==> src/rtl/aes_pkg.sv <==
// Shared AES datapath constants and the state byte-position helper.
package aes_pkg;

  localparam int AES_STATE_W = 128;
  localparam int AES_NB      = 4;

  localparam logic AES_MODE_ENC = 1'b0;
  localparam logic AES_MODE_DEC = 1'b1;

  // LSB bit offset of s(row,col); byte k = row + 4*col sits at [127-8k -: 8]
  function automatic int byte_off(input int row, input int col);
    return AES_STATE_W - 8 - 8 * (row + AES_NB * col);
  endfunction

endpackage

==> src/rtl/aes_shift_rows_lane.sv <==
// Combinational ShiftRows / InvShiftRows permutation of one 128-bit state.
module aes_shift_rows_lane
  import aes_pkg::*;
(
  input  logic                   mode,
  input  logic [AES_STATE_W-1:0] state,
  output logic [AES_STATE_W-1:0] perm
);

  always_comb begin
    perm = '0;
    for (int r = 0; r < AES_NB; r++) begin
      for (int c = 0; c < AES_NB; c++) begin
        perm[byte_off(r, c) +: 8] = state[byte_off(r,
          (mode == AES_MODE_DEC) ? ((c - r + AES_NB) % AES_NB)
                                 : ((c + r) % AES_NB)) +: 8];
      end
    end
  end

endmodule

==> src/rtl/aes_shift_rows_pipe.sv <==
// Registered multi-lane ShiftRows stage with a 2-entry skid buffer,
// tag passthrough and a saturating delivered-transfer counter.
module aes_shift_rows_pipe
  import aes_pkg::*;
#(
  parameter int LANES = 1,
  parameter int TAG_W = 4,
  parameter int CNT_W = 16
) (
  input  logic                         clk,
  input  logic                         reset_n,
  input  logic                         in_valid,
  output logic                         in_ready,
  input  logic                         in_mode,
  input  logic [TAG_W-1:0]             in_tag,
  input  logic [AES_STATE_W*LANES-1:0] in_data,
  output logic                         out_valid,
  input  logic                         out_ready,
  output logic [TAG_W-1:0]             out_tag,
  output logic [AES_STATE_W*LANES-1:0] out_data,
  input  logic                         cnt_clear,
  output logic [CNT_W-1:0]             blk_count
);

  localparam int DW = AES_STATE_W * LANES;

  logic [DW-1:0]    perm_data;
  logic             main_valid;
  logic [DW-1:0]    main_data;
  logic [TAG_W-1:0] main_tag;
  logic             skid_valid;
  logic [DW-1:0]    skid_data;
  logic [TAG_W-1:0] skid_tag;
  logic             rdy_q;
  logic             acc;
  logic             dlv;
  logic             main_free;
  logic             skid_nxt;

  for (genvar l = 0; l < LANES; l++) begin : g_lane
    aes_shift_rows_lane u_lane (
      .mode  (in_mode),
      .state (in_data[AES_STATE_W*l +: AES_STATE_W]),
      .perm  (perm_data[AES_STATE_W*l +: AES_STATE_W])
    );
  end

  assign acc       = in_valid && rdy_q;
  assign dlv       = main_valid && out_ready;
  assign main_free = !main_valid || out_ready;

  // skid can only fill while main is stalled; it empties whenever main frees
  always_comb begin
    skid_nxt = skid_valid;
    if (main_free)
      skid_nxt = 1'b0;
    else if (acc)
      skid_nxt = 1'b1;
  end

  always_ff @(posedge clk or negedge reset_n) begin
    if (!reset_n) begin
      main_valid <= 1'b0;
      main_data  <= '0;
      main_tag   <= '0;
      skid_valid <= 1'b0;
      skid_data  <= '0;
      skid_tag   <= '0;
      rdy_q      <= 1'b0;
    end else begin
      skid_valid <= skid_nxt;
      rdy_q      <= !skid_nxt;
      if (main_free) begin
        if (skid_valid) begin
          main_valid <= 1'b1;
          main_data  <= skid_data;
          main_tag   <= skid_tag;
        end else if (acc) begin
          main_valid <= 1'b1;
          main_data  <= perm_data;
          main_tag   <= in_tag;
        end else begin
          main_valid <= 1'b0;
        end
      end else if (acc) begin
        skid_data <= perm_data;
        skid_tag  <= in_tag;
      end
    end
  end

  always_ff @(posedge clk or negedge reset_n) begin
    if (!reset_n)
      blk_count <= '0;
    else if (cnt_clear)
      blk_count <= '0;
    else if (dlv && blk_count != {CNT_W{1'b1}})
      blk_count <= blk_count + 1'b1;
  end

  assign in_ready  = rdy_q;
  assign out_valid = main_valid;
  assign out_data  = main_data;
  assign out_tag   = main_tag;

endmodule

==> config.mk <==
export PLATFORM = asap7
export DESIGN_NAME = aes_shift_rows_pipe
export DESIGN_NICKNAME = d
export VERILOG_FILES = /design/src/rtl/aes_pkg.sv /design/src/rtl/aes_shift_rows_lane.sv /design/src/rtl/aes_shift_rows_pipe.sv
export SDC_FILE = /design/constraint.sdc
export NUM_CORES = 1
export LEC_CHECK = 0
export BUFFER_PORTS_ARGS = -buffer_cell BUFx2_ASAP7_75t_R
export CORE_ASPECT_RATIO = 0.75
export CORE_MARGIN = 2
export CORE_UTILIZATION = 55
export CORNER = BC
export CTS_BUF_LIST = BUFx8_ASAP7_75t_R
export DETAILED_ROUTE_END_ITERATION = 8
export PLACE_DENSITY = 0.76
export SLEW_MARGIN = 20
export SYNTH_ARGS = -nofsm -noshare
export SYNTH_HDL_FRONTEND = slang
export SYNTH_SLANG_ARGS = --single-unit
==> constraint.sdc <==
# times in ps, capacitances in fF
create_clock -name clk -period 450 [get_ports clk]
set_input_delay 45 -clock clk [delete_from_list [all_inputs] [get_ports clk]]
set_output_delay 45 -clock clk [all_outputs]
set_load 2 [all_outputs]
**Word level (Yosys, flattened, before mapping)**

Index checks and enable logic that the tools add are counted.

- Register bits after elaboration: 283
- Input bits: 138
- Output and inout port bits: 150
- Logic and storage cells: 59

- Add/subtract/negate cells: 17
- Equal/unequal tests: 1
- Shift-type cells: 8
- Multiplexer cells: 14
- Bitwise logic cells: 1
- Reduce and logical (&&, ||, !) cells: 10

Operator list:

| cell | count |
|---|---|
| 128-bit by 32-bit indexed part select with 8-bit output | 6 |
| 128-bit 2-to-1 mux | 2 |
| 128-bit by 9-bit indexed part select with 8-bit output | 2 |
| 8-bit by 32-bit subtractor with 32-bit output (first input constant) | 5 |
| 2-bit by 29-bit adder with 29-bit output (first input constant) | 3 |
| 16-bit 2-to-1 mux | 2 |
| 3-bit by 29-bit adder with 29-bit output (first input constant) | 1 |
| 7-bit by 8-bit subtractor with 9-bit output (first input constant) | 3 |
| 16-bit by 1-bit adder with 16-bit output (second input constant) | 1 |
| 16-bit != test (second input constant) | 1 |
| 2-bit by 4-bit adder with 5-bit output (first input constant) | 3 |
| 2-bit 2-to-1 mux | 4 |
| 4-bit 2-to-1 mux | 2 |
| 1-bit by 4-bit adder with 5-bit output (first input constant) | 1 |
| 1-bit 2-to-1 mux | 4 |
| 2-bit AND reduction | 2 |
| 2-bit nonzero test | 2 |
| 1-bit logical AND | 3 |
| 1-bit zero test | 2 |
| 1-bit logical OR | 1 |
| 1-bit NOT | 1 |

**Depth between registers and ports, before layout**

Gate-level depths: netlist (run 1).

- Word-level depth: 6
- Mapped depth: 7
- Mapped depth without buffers: 4

**By module**

A second synthesis (run 1) with hierarchy kept.

- Cells, all modules: 1624
- Area, all modules: 223.963 µm²

Modules (own cells, without submodules):

| module | times used | cells each | area each (µm²) | seq. area each (µm²) |
|---|---|---|---|---|
| aes_shift_rows_pipe | 1 | 1418 | 205.709 | 107.280 |
| aes_shift_rows_lane | 1 | 206 | 18.254 | 0.000 |

**Worst setup path before layout (run 1)**

OpenSTA, ideal clock, no wires.

- Path type: register -> register
- Start: register blk_count[13]
- End: register blk_count[0]
- Setup time: 14.8 ps
- Arrival: 181.3 ps
- Required time: 435.2 ps
- Slack: 254.0 ps
- Cell stages (with the launch flop): 6
- Buffers on the path: 1
- Period minus slack after synthesis: 196.0 ps
- Cells stage by stage: DFFASRHQNx1 > OR4x1 > OR4x2 > BUFx6f > NAND2x1 > AND3x2

- Longest elaborated chain between the ends: 3

Ends and longest elaborated chain:

| item | RTL line | RTL |
|---|---|---|
| start: declaration | aes_shift_rows_pipe.sv:22 | `output logic [CNT_W-1:0] blk_count` |
| start signal: assignment | aes_shift_rows_pipe.sv:98 | `blk_count <= blk_count + 1'b1;` |
| 16-bit != test | aes_shift_rows_pipe.sv:97 | `else if (dlv && blk_count != {CNT_W{1'b1}})` |
| 1-bit logical AND | aes_shift_rows_pipe.sv:97 |  |
| 2-bit nonzero test (no line) | - |  |

Every way passes these cells.
A chain may end at the register's enable or synchronous reset.

**Worst setup path in the final report (run 1)**

- Start: register main_valid (netlist: out_valid)
- End: register skid_data[58]

- Longest elaborated chain between the ends: 4

Ends and longest elaborated chain:

| item | RTL line | RTL |
|---|---|---|
| start: declaration | aes_shift_rows_pipe.sv:28 | `logic main_valid;` |
| start signal: assignment | aes_shift_rows_pipe.sv:63 | `main_valid <= 1'b0;` |
| start signal: assignment | aes_shift_rows_pipe.sv:75 | `main_valid <= 1'b1;` |
| start signal: assignment | aes_shift_rows_pipe.sv:79 | `main_valid <= 1'b1;` |
| 1-bit zero test | aes_shift_rows_pipe.sv:50 | `assign main_free = !main_valid \|\| out_ready;` |
| 1-bit logical OR | aes_shift_rows_pipe.sv:50 |  |
| 1-bit NOT (no line) | - |  |
| 2-bit AND reduction (no line) | - |  |
| end signal: assignment | aes_shift_rows_pipe.sv:86 | `skid_data <= perm_data;` |
| end: declaration | aes_shift_rows_pipe.sv:32 | `logic [DW-1:0] skid_data;` |

Every way passes these cells.

==> flow_summary_export.csv, run 1 <==
group,metric,value,unit
clock_tree,cts_buffer_depth,3,
global_routing,grt_first_pass_wirelength,8.14,mm
floorplanning,num_rows,63,
clock_tree,root_buffer,"BUFx8",
floorplanning,dieHeight,21.4,µm
critical_path,worstPathMaxFanout,93,
timing,period_minus_slack,298,ps
global_routing,grt_pass1_vias,15300,
timing,tightest_slew,209,ps
route,topRoutingLayerUsed,"M5",
worst_hold_path,min_path_type,"input pin to flop",
floorplanning,core,392,µm²
logic_synthesis,synth-async-reset-ratio,1.00,
floorplanning,die_w,27.1,µm
critical_path,worstSetupPathType,"flop to flop",
critical_path,rr_worst_depth,5,
layout,fin_area,264,µm²
logic_synthesis,ys_warn_count,1,
pwr,combPwrFrac,0.333,
layout,fillers,2072,
global_routing,grt_overflow_total,0,
critical_path,startpoint,"out_valid$_DFFE_PN0P_",
critical_path,crit_path_start_kind,"flop",
timing,rsz0062_at_grt,"no",
floorplanning,dieArea,580,µm²
clock_tree,cts_tree,"done",
timing,drv_slew,0,
status,status,"complete, no violations",
critical_path,end_kind,"flop",
logic_synthesis,synth_cells,1574,
timing,skew,4.05,ps
placement,gp_congestion,0.543,
pwr,internal-power,2.06,mW
layout,layout-drive-gt1-share,0.297,
layout,antennaDiodeCount,0,
route,drt_iter0_drc,467,
clock_tree,clock_sinks,283,
global_routing,grt_max_degree,135,
route,avgViaCountPerCell,7.39,
pwr,peakVddDrop,5.10,mV
critical_path,arrival,349,ps
route,m4_length,686,µm
pwr,power_frac_seq,0.445,
route,wl_per_cell,2.30,µm
placement,port_buffers,287,
logic_synthesis,synth.distinct_cells,29,
pwr,p_sw,1.08,mW
clock_tree,numCtsBuffers,31,
layout,finalNonFillerCells,2290,
clock_tree,ctsHtreeMaxLevel,1,
clock_tree,clk_latency,66,ps
layout,final_nets,2283,
logic_synthesis,syn-cell-area,221,µm²
placement,dpl.cell_count,2160,
pwr,p_per_area,11900,nW/µm²
critical_path,required,500,ps
clock_tree,clk_pin_slew_worst_paths,13,ps
route,final_antenna_net_count,0,
logic_synthesis,ys_seq_area_frac,0.486,
global_routing,grt_util_all_layers,0.106,
timing,setup_viol,0,
layout,syn2layout_area_growth,19.7,%
critical_path,worst_r2r_startpoint,"out_valid$_DFFE_PN0P_",
logic_synthesis,ys_seq_elements,283,
critical_path,r2r-end,"skid_data[58]$_DFFE_PN0P_",
critical_path,crit_end,"skid_data[58]$_DFFE_PN0P_",
flow_run,cap_violations,0,
logic_synthesis,synthFlopType,"DFFASRHQNx1",
pwr,total_power,3.14,mW
timing,hold_viol,0,
clock_tree,cts_resized,0,
timing,slew_headroom,0.348,
timing,finalSetupTns,0,ps
pwr,p_leak,122,nW
placement,dp_hpwl,3.58,mm
pwr,p_clk_frac,0.222,
timing,finalCritPeriodShare,0.663,
route,m2_length,1.70,mm
timing,fmax,3.35,GHz
route,drt_first_pass_iters,4,
route,wl,5.27,mm
clock_tree,cts_setup_buffers,0,
route,drc_errors,0,
pwr,p_sw_frac,0.343,
critical_path,r2r_slack,152,ps
floorplanning,initial_core_util,0.563,
timing,hold_ws,4.41,ps
floorplanning,num_io_pins,288,
placement,postPlaceCellArea,251,µm²
clock_tree,cts_hold_buf,73,
logic_synthesis,syn-mean-instance-area,0.140,µm²
route,dr_wl_m3,2.60,mm
route,vias,16900,
==> worst min-delay path by stage <==
stage | from | to | cells after the start
final | in_data[43] | skid_data[107]$_DFFE_PN0P_ | 3
after global routing | in_data[72] | skid_data[8]$_DFFE_PN0P_ | 3
after CTS | in_data[72] | skid_data[8]$_DFFE_PN0P_ | 3
after detailed placement | skid_data[65]$_DFFE_PN0P_ | skid_data[65]$_DFFE_PN0P_ | 1
after global placement | skid_data[69]$_DFFE_PN0P_ | skid_data[69]$_DFFE_PN0P_ | 1
after floorplan | reset_n | blk_count[0]$_DFFE_PN0P_ | 0
==> per-layer routing <==
layer / up-vias / track usage
M1: 6129 / -
M2: 9232 / 0.237
M3: 1313 / 0.216
M4: 260 / 0.0326
M5: 0 / 0.0331
M6: 0 / 0
M7: - / 0
==> cell families (layout without fill, tap and decap cells) <==
group,after synthesis,in the layout,share of synthesized area
other,1,283,0.000198
AO/OA/AOI/OAI,613,613,0.294
flip-flops,283,283,0.486
buffers and inverters,349,657,0.0880
AND/OR/NAND/NOR,328,328,0.132
==> Yosys cell counts (2+ instances only) <==
cell type	instances	area share
DFFASRHQNx1	283	0.49
INVx1	220	0.044
AO21x1	203	0.080
AOI21x1	138	0.073
NAND2x1	138	0.055
OA211x2	129	0.068
BUFx2	108	0.036
NOR2x1	77	0.030
AND3x1	75	0.030
OA21x2	72	0.033
OAI21x1	67	0.035
BUFx3	17	0.0067
OR4x1	8	0.0037
AND5x1	6	0.0032
OR3x1	6	0.0024
OR2x2	5	0.0020
AND3x2	4	0.0018
OR5x1	3	0.0016
AND2x2	2	0.00079
AND4x1	2	0.00092
BUFx6f	2	0.0013
OA31x2	2	0.0020
==> flip-flops by register name, indices dropped and copies added, names as in the netlist <==
register,flops
out_data,128
skid_data,128
skid_tag,4
out_valid,1
out_tag,4
blk_count,16
skid_valid,1
in_ready,1
==> metrics by stage <==
stage / util / setup slack (ps)
4_1_cts: 0.671 / 181
6_report: 0.674 / 152
5_1_grt: 0.674 / 147
3_3_place_gp: 0.639 / 180
2_1_floorplan: - / 254
3_5_place_dp: 0.639 / 175
==> cell type report <==
type / count / area [µm²] / area share
clock buffers: 36 / 6.30 / 0.0238
repair buffers: 384 / 30.0 / 0.113
clock inverters: 16 / 0.729 / 0.00276
tie cells: 283 / 12.4 / 0.0468
inverters: 221 / 9.70 / 0.0367
multi-input cells: 941 / 94.4 / 0.357
well taps: 126 / 3.67 / 0.0139
flip-flops and latches: 283 / 107 / 0.406
==> worst max-delay path, stage by stage, from the launching register on <==
cell	delay (ps)
DFFASRHQNx1	57
NOR2x1	21
AND3x4	47
BUFx3	61
NOR2x1	17
AO21x1	15
==> cells in the final DEF, fill, tap and decap left out, types with 2 or more instances in the layout <==
| master | count |
|---|---|
| BUFx2 | 359 |
| DFFASRHQNx1 | 283 |
| TIEHIx1 | 283 |
| INVx1 | 234 |
| AO21x1 | 202 |
| AOI21x1 | 138 |
| NAND2x1 | 137 |
| OA211x2 | 129 |
| NOR2x1 | 77 |
| AND3x1 | 74 |
| OA21x2 | 72 |
| OAI21x1 | 67 |
| BUFx8 | 36 |
| BUFx6f | 11 |
| BUFx3 | 9 |
| OR4x1 | 8 |
| AND5x1 | 6 |
| OR2x2 | 5 |
| OR3x1 | 5 |
| AND3x2 | 4 |
| BUFx16f | 4 |
| OR5x1 | 3 |
| INVx2 | 2 |
| AND2x2 | 2 |
| OA31x2 | 2 |
| AND4x1 | 2 |
==> power groups by stage <==
stage | combinational (mW) | clock [mW] | sequential, mW
finish | 1.05 | 0.697 | 1.40
global route | 1.10 | 0.737 | 1.41
CTS | 1.04 | 0.704 | 1.40
detailed placement | 1.03 | 0 | 1.41
global placement | 1.02 | 0 | 1.41
floorplan | 0.758 | 0 | 1.39
(Power assumes the default switching activity.)
==> run 2, diff against run 1 <==
==> constraint.sdc (replaced) <==
# times in ps, capacitances in fF
create_clock -name clk -period 290 [get_ports clk]
set_input_delay 29 -clock clk [delete_from_list [all_inputs] [get_ports clk]]
set_output_delay 29 -clock clk [all_outputs]
set_load 2 [all_outputs]
==> run 2 against run 1 <==
Final area is 5.7% higher; power rose by 61%; sequential cell count is the same; critical path depth is 1 lower; setup slack lost 120 ps; register-to-register slack worse by 120 ps; wire length up 6.5%; non-clock buffer count increased by 185; final cell count increased by 8.3%; die area did not move; via count is 6.9% higher; critical endpoint is now out_data[112]$_DFFE_PN0P_.
==> flow_summary_export.csv, run 2 (same netlist as run 1, synthesis figures left out) <==
group,metric,value,unit
timing,setup_viol,0,
flow_run,cap_violations,0,
floorplanning,num_io_pins,288,
critical_path,required,335,ps
placement,dp_hpwl,3.75,mm
timing,drv_slew,0,
floorplanning,dieHeight,21.4,µm
clock_tree,cts_resized,0,
pwr,p_leak,133,nW
floorplanning,die_w,27.1,µm
global_routing,grt_overflow_total,0,
critical_path,startpoint,"out_valid$_DFFE_PN0P_",
placement,port_buffers,287,
pwr,p_clk_frac,0.236,
route,vias,18100,
critical_path,r2r_slack,29,ps
critical_path,worst_r2r_startpoint,"out_valid$_DFFE_PN0P_",
layout,syn2layout_area_growth,26.5,%
clock_tree,numCtsBuffers,34,
placement,gp_congestion,0.562,
clock_tree,cts_buffer_depth,3,
pwr,p_per_area,18100,nW/µm²
layout,final_nets,2471,
route,m2_length,1.79,mm
timing,rsz0062_at_grt,"no",
worst_hold_path,min_path_type,"input pin to flop",
clock_tree,root_buffer,"BUFx8",
clock_tree,clock_sinks,283,
global_routing,grt_pass1_vias,16500,
route,dr_wl_m3,2.84,mm
clock_tree,cts_tree,"done",
clock_tree,ctsHtreeMaxLevel,2,
pwr,power_frac_seq,0.430,
global_routing,grt_first_pass_wirelength,8.74,mm
route,final_antenna_net_count,0,
timing,hold_viol,0,
critical_path,slowest_delay,56,ps
pwr,p_sw_frac,0.340,
global_routing,grt_max_degree,201,
floorplanning,dieArea,580,µm²
floorplanning,core,392,µm²
critical_path,path_cells,"OR2x2 > BUFx6f > AO21x1 > OAI21x1",
worst_hold_path,hold_start,"in_data[74]",
layout,final_common_cell,"BUFx2",
route,wl_per_cell,2.27,µm
clock_tree,cts_setup_buffers,0,
route,wl,5.62,mm
floorplanning,initial_core_util,0.563,
route,drt_first_pass_iters,4,
timing,skew,3.92,ps
pwr,peakVddDrop,8.56,mV
clock_tree,clk_pin_slew_worst_paths,12,ps
status,status,"complete, no violations",
route,drc_errors,0,
layout,layout-drive-gt1-share,0.355,
pwr,total_power,5.06,mW
critical_path,end_kind,"flop",
route,m4_length,722,µm
critical_path,r2r-end,"out_data[112]$_DFFE_PN0P_",
critical_path,worstPathMaxFanout,72,
clock_tree,cts_hold_buf,239,
layout,final_core_util,0.713,
layout,mostFrequentLayoutCells,"524 x BUFx2, 283 x DFFASRHQNx1, 283 x TIEHIx1, 231 x INVx1, 202 x AO21x1",
timing,tightest_slew,213,ps
critical_path,crit_end,"out_data[112]$_DFFE_PN0P_",
route,avgViaCountPerCell,7.30,
critical_path,worstSetupPathType,"flop to flop",
timing,slew_headroom,0.333,
pwr,internal-power,3.34,mW
clock_tree,clk_latency,62,ps
critical_path,crit_slowest_cell,"DFFASRHQNx1",
timing,period_minus_slack,261,ps
timing,finalSetupTns,0,ps
floorplanning,num_rows,63,
critical_path,arrival,306,ps
pwr,combPwrFrac,0.335,
timing,finalCritPeriodShare,0.899,
route,drt_iter0_drc,500,
critical_path,crit_path_start_kind,"flop",
critical_path,rr_worst_depth,4,
timing,fmax,3.84,GHz
global_routing,grt_util_all_layers,0.114,
layout,antennaDiodeCount,0,
pwr,p_sw,1.72,mW
run 2: cell types whose count changed in the layout (fill, tap and decap cells not counted), sizes merged:
cell,before,now
INV,237,235
BUF,420,611
run 2: worst max-delay path: cells and delay by family, from the launching register on:
family / cells / cell delay, ps
buf+inv: 1 / 28
flops: 1 / 56
compound gates: 2 / 47
simple gates: 1 / 45
run 2: power groups by stage:
stage	registers [mW]	clock network (mW)	logic (mW)
finish	2.17	1.19	1.69
global route	2.19	1.24	1.77
CTS	2.17	1.19	1.69
detailed placement	2.19	0	1.62
global placement	2.19	0	1.60
floorplan	2.15	0	1.18
run 2: cell type report:
type,count,area (µm²)
clock buffer,42,7.35
clock inverter,14,0.642
fill,1985,113
inverter,221,9.70
multi-input combinational,941,94.4
sequential,283,107
tap,126,3.67
tie,283,12.4
timing repair buffer,569,44.1
run 2: layer usage:
| layer | track usage | part of all wire |
|---|---|---|
| M4 | 0.0337 | 0.13 |
| M3 | 0.239 | 0.50 |
| M7 | 0 | 0 |
| M5 | 0.0320 | 0.048 |
| M6 | 0 | 0.00036 |
| M2 | 0.250 | 0.32 |
run 2: stage by stage:
stage               hold WS (ps)  instances  area [µm²]  setup WS [ps]
floorplan                   12.1       1856         233           94.0
global placement            38.1       2183         254           58.7
detailed placement          38.5       2183         254           58.5
CTS                         1.90       2478         279           53.2
global route                3.12       2479         279           31.0
finish                      5.29       2479         279           29.4
run 2: how the worst min path moves through the flow:
stage | end | depth (start not counted)
after floorplan | blk_count[0]$_DFFE_PN0P_ | 0
after global placement | skid_data[37]$_DFFE_PN0P_ | 1
after detailed placement | skid_data[112]$_DFFE_PN0P_ | 1
after CTS | skid_data[26]$_DFFE_PN0P_ | 4
after global routing | skid_data[24]$_DFFE_PN0P_ | 4
final | skid_data[10]$_DFFE_PN0P_ | 4
==> run 3, diff against run 2 <==
--- a/config.mk
+++ b/config.mk
@@ -5,6 +5,7 @@
 export SDC_FILE = /design/constraint.sdc
 export NUM_CORES = 1
 export LEC_CHECK = 0
+export ABC_AREA = 1
 export BUFFER_PORTS_ARGS = -buffer_cell BUFx2_ASAP7_75t_R
 export CORE_ASPECT_RATIO = 0.75
 export CORE_MARGIN = 2
@@ -16,4 +17,6 @@
 export SLEW_MARGIN = 20
 export SYNTH_ARGS = -nofsm -noshare
 export SYNTH_HDL_FRONTEND = slang
+export SYNTH_HIERARCHICAL = 1
+export SYNTH_MINIMUM_KEEP_SIZE = 0
 export SYNTH_SLANG_ARGS = --single-unit
==> run 3 against run 2 <==
First-iteration DRC count is 8.2% higher; final cell count is 3.7% higher; clock skew is 0.67 ps lower; final area is 1.1% higher; sequential cell count stayed put; combinational power is 6% higher; critical path depth is 1 higher; synthesized cell count is 8.7% higher; power is 3.6% higher; maximum frequency is 2.6% higher; critical endpoint is now out_data[95]$_DFFE_PN0P_; largest cell class unchanged.
==> flow_summary_export.csv, run 3 <==
group,metric,value,unit
clock_tree,cts_buffer_depth,3,
logic_synthesis,synthFlopType,"DFFASRHQNx1",
route,avgViaCountPerCell,6.63,
critical_path,worstPathMaxFanout,117,
critical_path,required,337,ps
timing,period_minus_slack,254,ps
timing,setup_viol,0,
route,vias,17000,
status,status,"complete, no violations",
layout,final_nets,2557,
worst_hold_path,min_path_type,"input pin to flop",
worst_hold_path,hold_path_depth,4,
pwr,p_leak,137,nW
critical_path,end_kind,"flop",
timing,hold_viol,0,
global_routing,grt_max_degree,234,
timing,setup_slack,36.0,ps
global_routing,grt_pass1_vias,15600,
floorplanning,dieHeight,21.6,µm
critical_path,crit_slowest_cell,"DFFASRHQNx1",
critical_path,cp.depth,5,
pwr,peakVddDrop,4.42,mV
layout,layout-drive-gt1-share,0.314,
critical_path,crit_path_start_kind,"flop",
logic_synthesis,synth.distinct_cells,24,
critical_path,rr_worst_depth,5,
critical_path,slowest_delay,50,ps
clock_tree,ctsHtreeMaxLevel,2,
logic_synthesis,ys_seq_elements,283,
floorplanning,num_io_pins,288,
critical_path,crit_family,"buffers and inverters",
critical_path,path_cells,"BUFx24 > BUFx24 > NOR2x1 > AO21x1 > AO21x1",
pwr,internal-power,3.48,mW
pwr,p_per_area,18500,nW/µm²
pwr,total_power,5.24,mW
floorplanning,initial_core_util,0.563,
placement,gp_congestion,0.584,
pwr,p_clk_frac,0.240,
pwr,p_sw,1.75,mW
timing,skew,3.25,ps
critical_path,arrival,301,ps
critical_path,worstSetupPathType,"flop to flop",
floorplanning,core,405,µm²
layout,antennaDiodeCount,0,
placement,place_ws,59.6,ps
global_routing,grt_first_pass_wirelength,8.17,mm
route,wl,5.29,mm
logic_synthesis,synth_common_cells,"353 x NAND2x1, 292 x NOR2x1, 283 x DFFASRHQNx1",
pwr,p_sw_frac,0.335,
clock_tree,clk_pin_slew_worst_paths,12,ps
logic_synthesis,synth_top_area_share,0.470,
logic_synthesis,synth_cells,1711,
floorplanning,dieArea,595,µm²
logic_synthesis,ys_warn_count,33,
timing,slew_headroom,0.444,
logic_synthesis,syn-mean-instance-area,0.133,µm²
route,final_antenna_net_count,0,
timing,rsz0062_at_grt,"no",
logic_synthesis,synth.top_cells.by_area,"DFFASRHQNx1 47%, NAND2x1 14%, NOR2x1 11%",
layout,syn2layout_area_growth,23.9,%
timing,fmax,3.94,GHz
logic_synthesis,synth_top_area_cell,"DFFASRHQNx1",
clock_tree,cts_tree,"done",
timing,drv_slew,0,
clock_tree,numCtsBuffers,34,
pwr,power_frac_seq,0.418,
clock_tree,root_buffer,"BUFx8",
floorplanning,num_rows,64,
timing,hold_ws,2.14,ps
global_routing,grt_overflow_total,0,
clock_tree,clk_latency,61,ps
logic_synthesis,ys_seq_area_frac,0.470,
critical_path,crit_buf_inv,2,
timing,tightest_slew,178,ps
layout,final_common_cell,"BUFx2",
layout,final_core_util,0.698,
route,drt_first_pass_iters,5,
layout,mostFrequentLayoutCells,"518 x BUFx2, 352 x NAND2x1, 291 x NOR2x1, 283 x DFFASRHQNx1, 283 x TIEHIx1",
logic_synthesis,synth-async-reset-ratio,1.00,
flow_run,cap_violations,0,
placement,port_buffers,287,
timing,finalSetupTns,0,ps
pwr,combPwrFrac,0.342,
floorplanning,die_w,27.5,µm
logic_synthesis,yosysMostFrequentCell,"NAND2x1",
placement,dp_hpwl,3.66,mm
route,drt_iter0_drc,541,
logic_synthesis,syn-cell-area,228,µm²
route,wl_per_cell,2.06,µm
clock_tree,clock_sinks,283,
global_routing,grt_util_all_layers,0.104,
timing,finalCritPeriodShare,0.876,
route,drc_errors,0,
run 3: cell count changes after synthesis, sizes merged, moves of 58 or more:
| cell | delta |
|---|---|
| AO21 | +67 |
| OA21 | +61 |
| NAND2 | +225 |
| OA211 | -129 |
| AND3 | -78 |
| NOR2 | +218 |
| AOI21 | -129 |
| INV | -58 |
run 3: final cells by class:
class,instances,area [µm²]
Clock inverter,14,1.02
Multi-Input combinational cell,1096,99.7
Timing Repair Buffer,558,43.4
Clock buffer,45,7.87
Sequential cell,283,107
Tie cell,283,12.4
Fill cell,2074,122
Inverter,163,7.17
Tap cell,128,3.73
run 3: routing by layer:
layer,wire length (µm),vias to the layer above,GRT usage,share of wire
M5,317,0,0.0345,0.060
M3,2460,1172,0.203,0.46
M6,0,0,0,0
M1,-,6386,-,-
M7,0,-,0,0
M2,1850,9223,0.241,0.35
M4,660,263,0.0339,0.12
run 3: power groups by stage:
| stage | Sequential, mW | Clock [mW] | Combinational [mW] |
|---|---|---|---|
| finish | 2.19 | 1.26 | 1.79 |
| global route | 2.21 | 1.32 | 1.88 |
| CTS | 2.19 | 1.27 | 1.79 |
| detailed placement | 2.21 | 0 | 1.71 |
| global placement | 2.21 | 0 | 1.69 |
| floorplan | 2.18 | 0 | 1.30 |
run 3: worst reg2reg max path, delay by kind of cell (launching register included):
kind                   cells  stage delay, ps
buffers and inverters      2             118
DFF                        1              50
and+or+nand+nor            1              42
AOI/OAI and AO/OA          2              29
run 3: logic make-up (layout without fill, tap and decap cells):
family | count (synthesis) | count (layout) | share of synthesized area
AO/OA/AOI/OAI | 425 | 425 | 0.174
XOR/XNOR | 3 | 3 | 0.00211
buffers and inverters | 331 | 780 | 0.0926
flip-flops | 283 | 283 | 0.470
other | 1 | 283 | 0.000192
AND/OR/NAND/NOR | 668 | 668 | 0.260
run 3: timing repair:
action                     CTS  global route
setup endpoints to repair    0            11
setup buffers                0             0
gates resized for setup      0             0
hold endpoints to repair   261             0
hold buffers               232             0
run 3: final timing paths:
check	start	to	slack, ps
worst max-delay path	skid_valid$_DFF_PN0_	out_data[95]$_DFFE_PN0P_	36
worst max register to register	skid_valid$_DFF_PN0_	out_data[95]$_DFFE_PN0P_	36
worst min-delay path	in_data[100]	skid_data[4]$_DFFE_PN0P_	2
max in group asynchronous	reset_n	blk_count[12]$_DFFE_PN0P_	190
min in group asynchronous	reset_n	out_data[126]$_DFFE_PN0P_	5
worst min register to register	skid_data[21]$_DFFE_PN0P_	skid_data[21]$_DFFE_PN0P_	49
run 3: through the flow:
stage,instance area [µm²],cells
3_5_place_dp,256,2277
2_1_floorplan,240,1993
6_report,283,2570
4_1_cts,282,2568
3_3_place_gp,256,2277
5_1_grt,283,2570
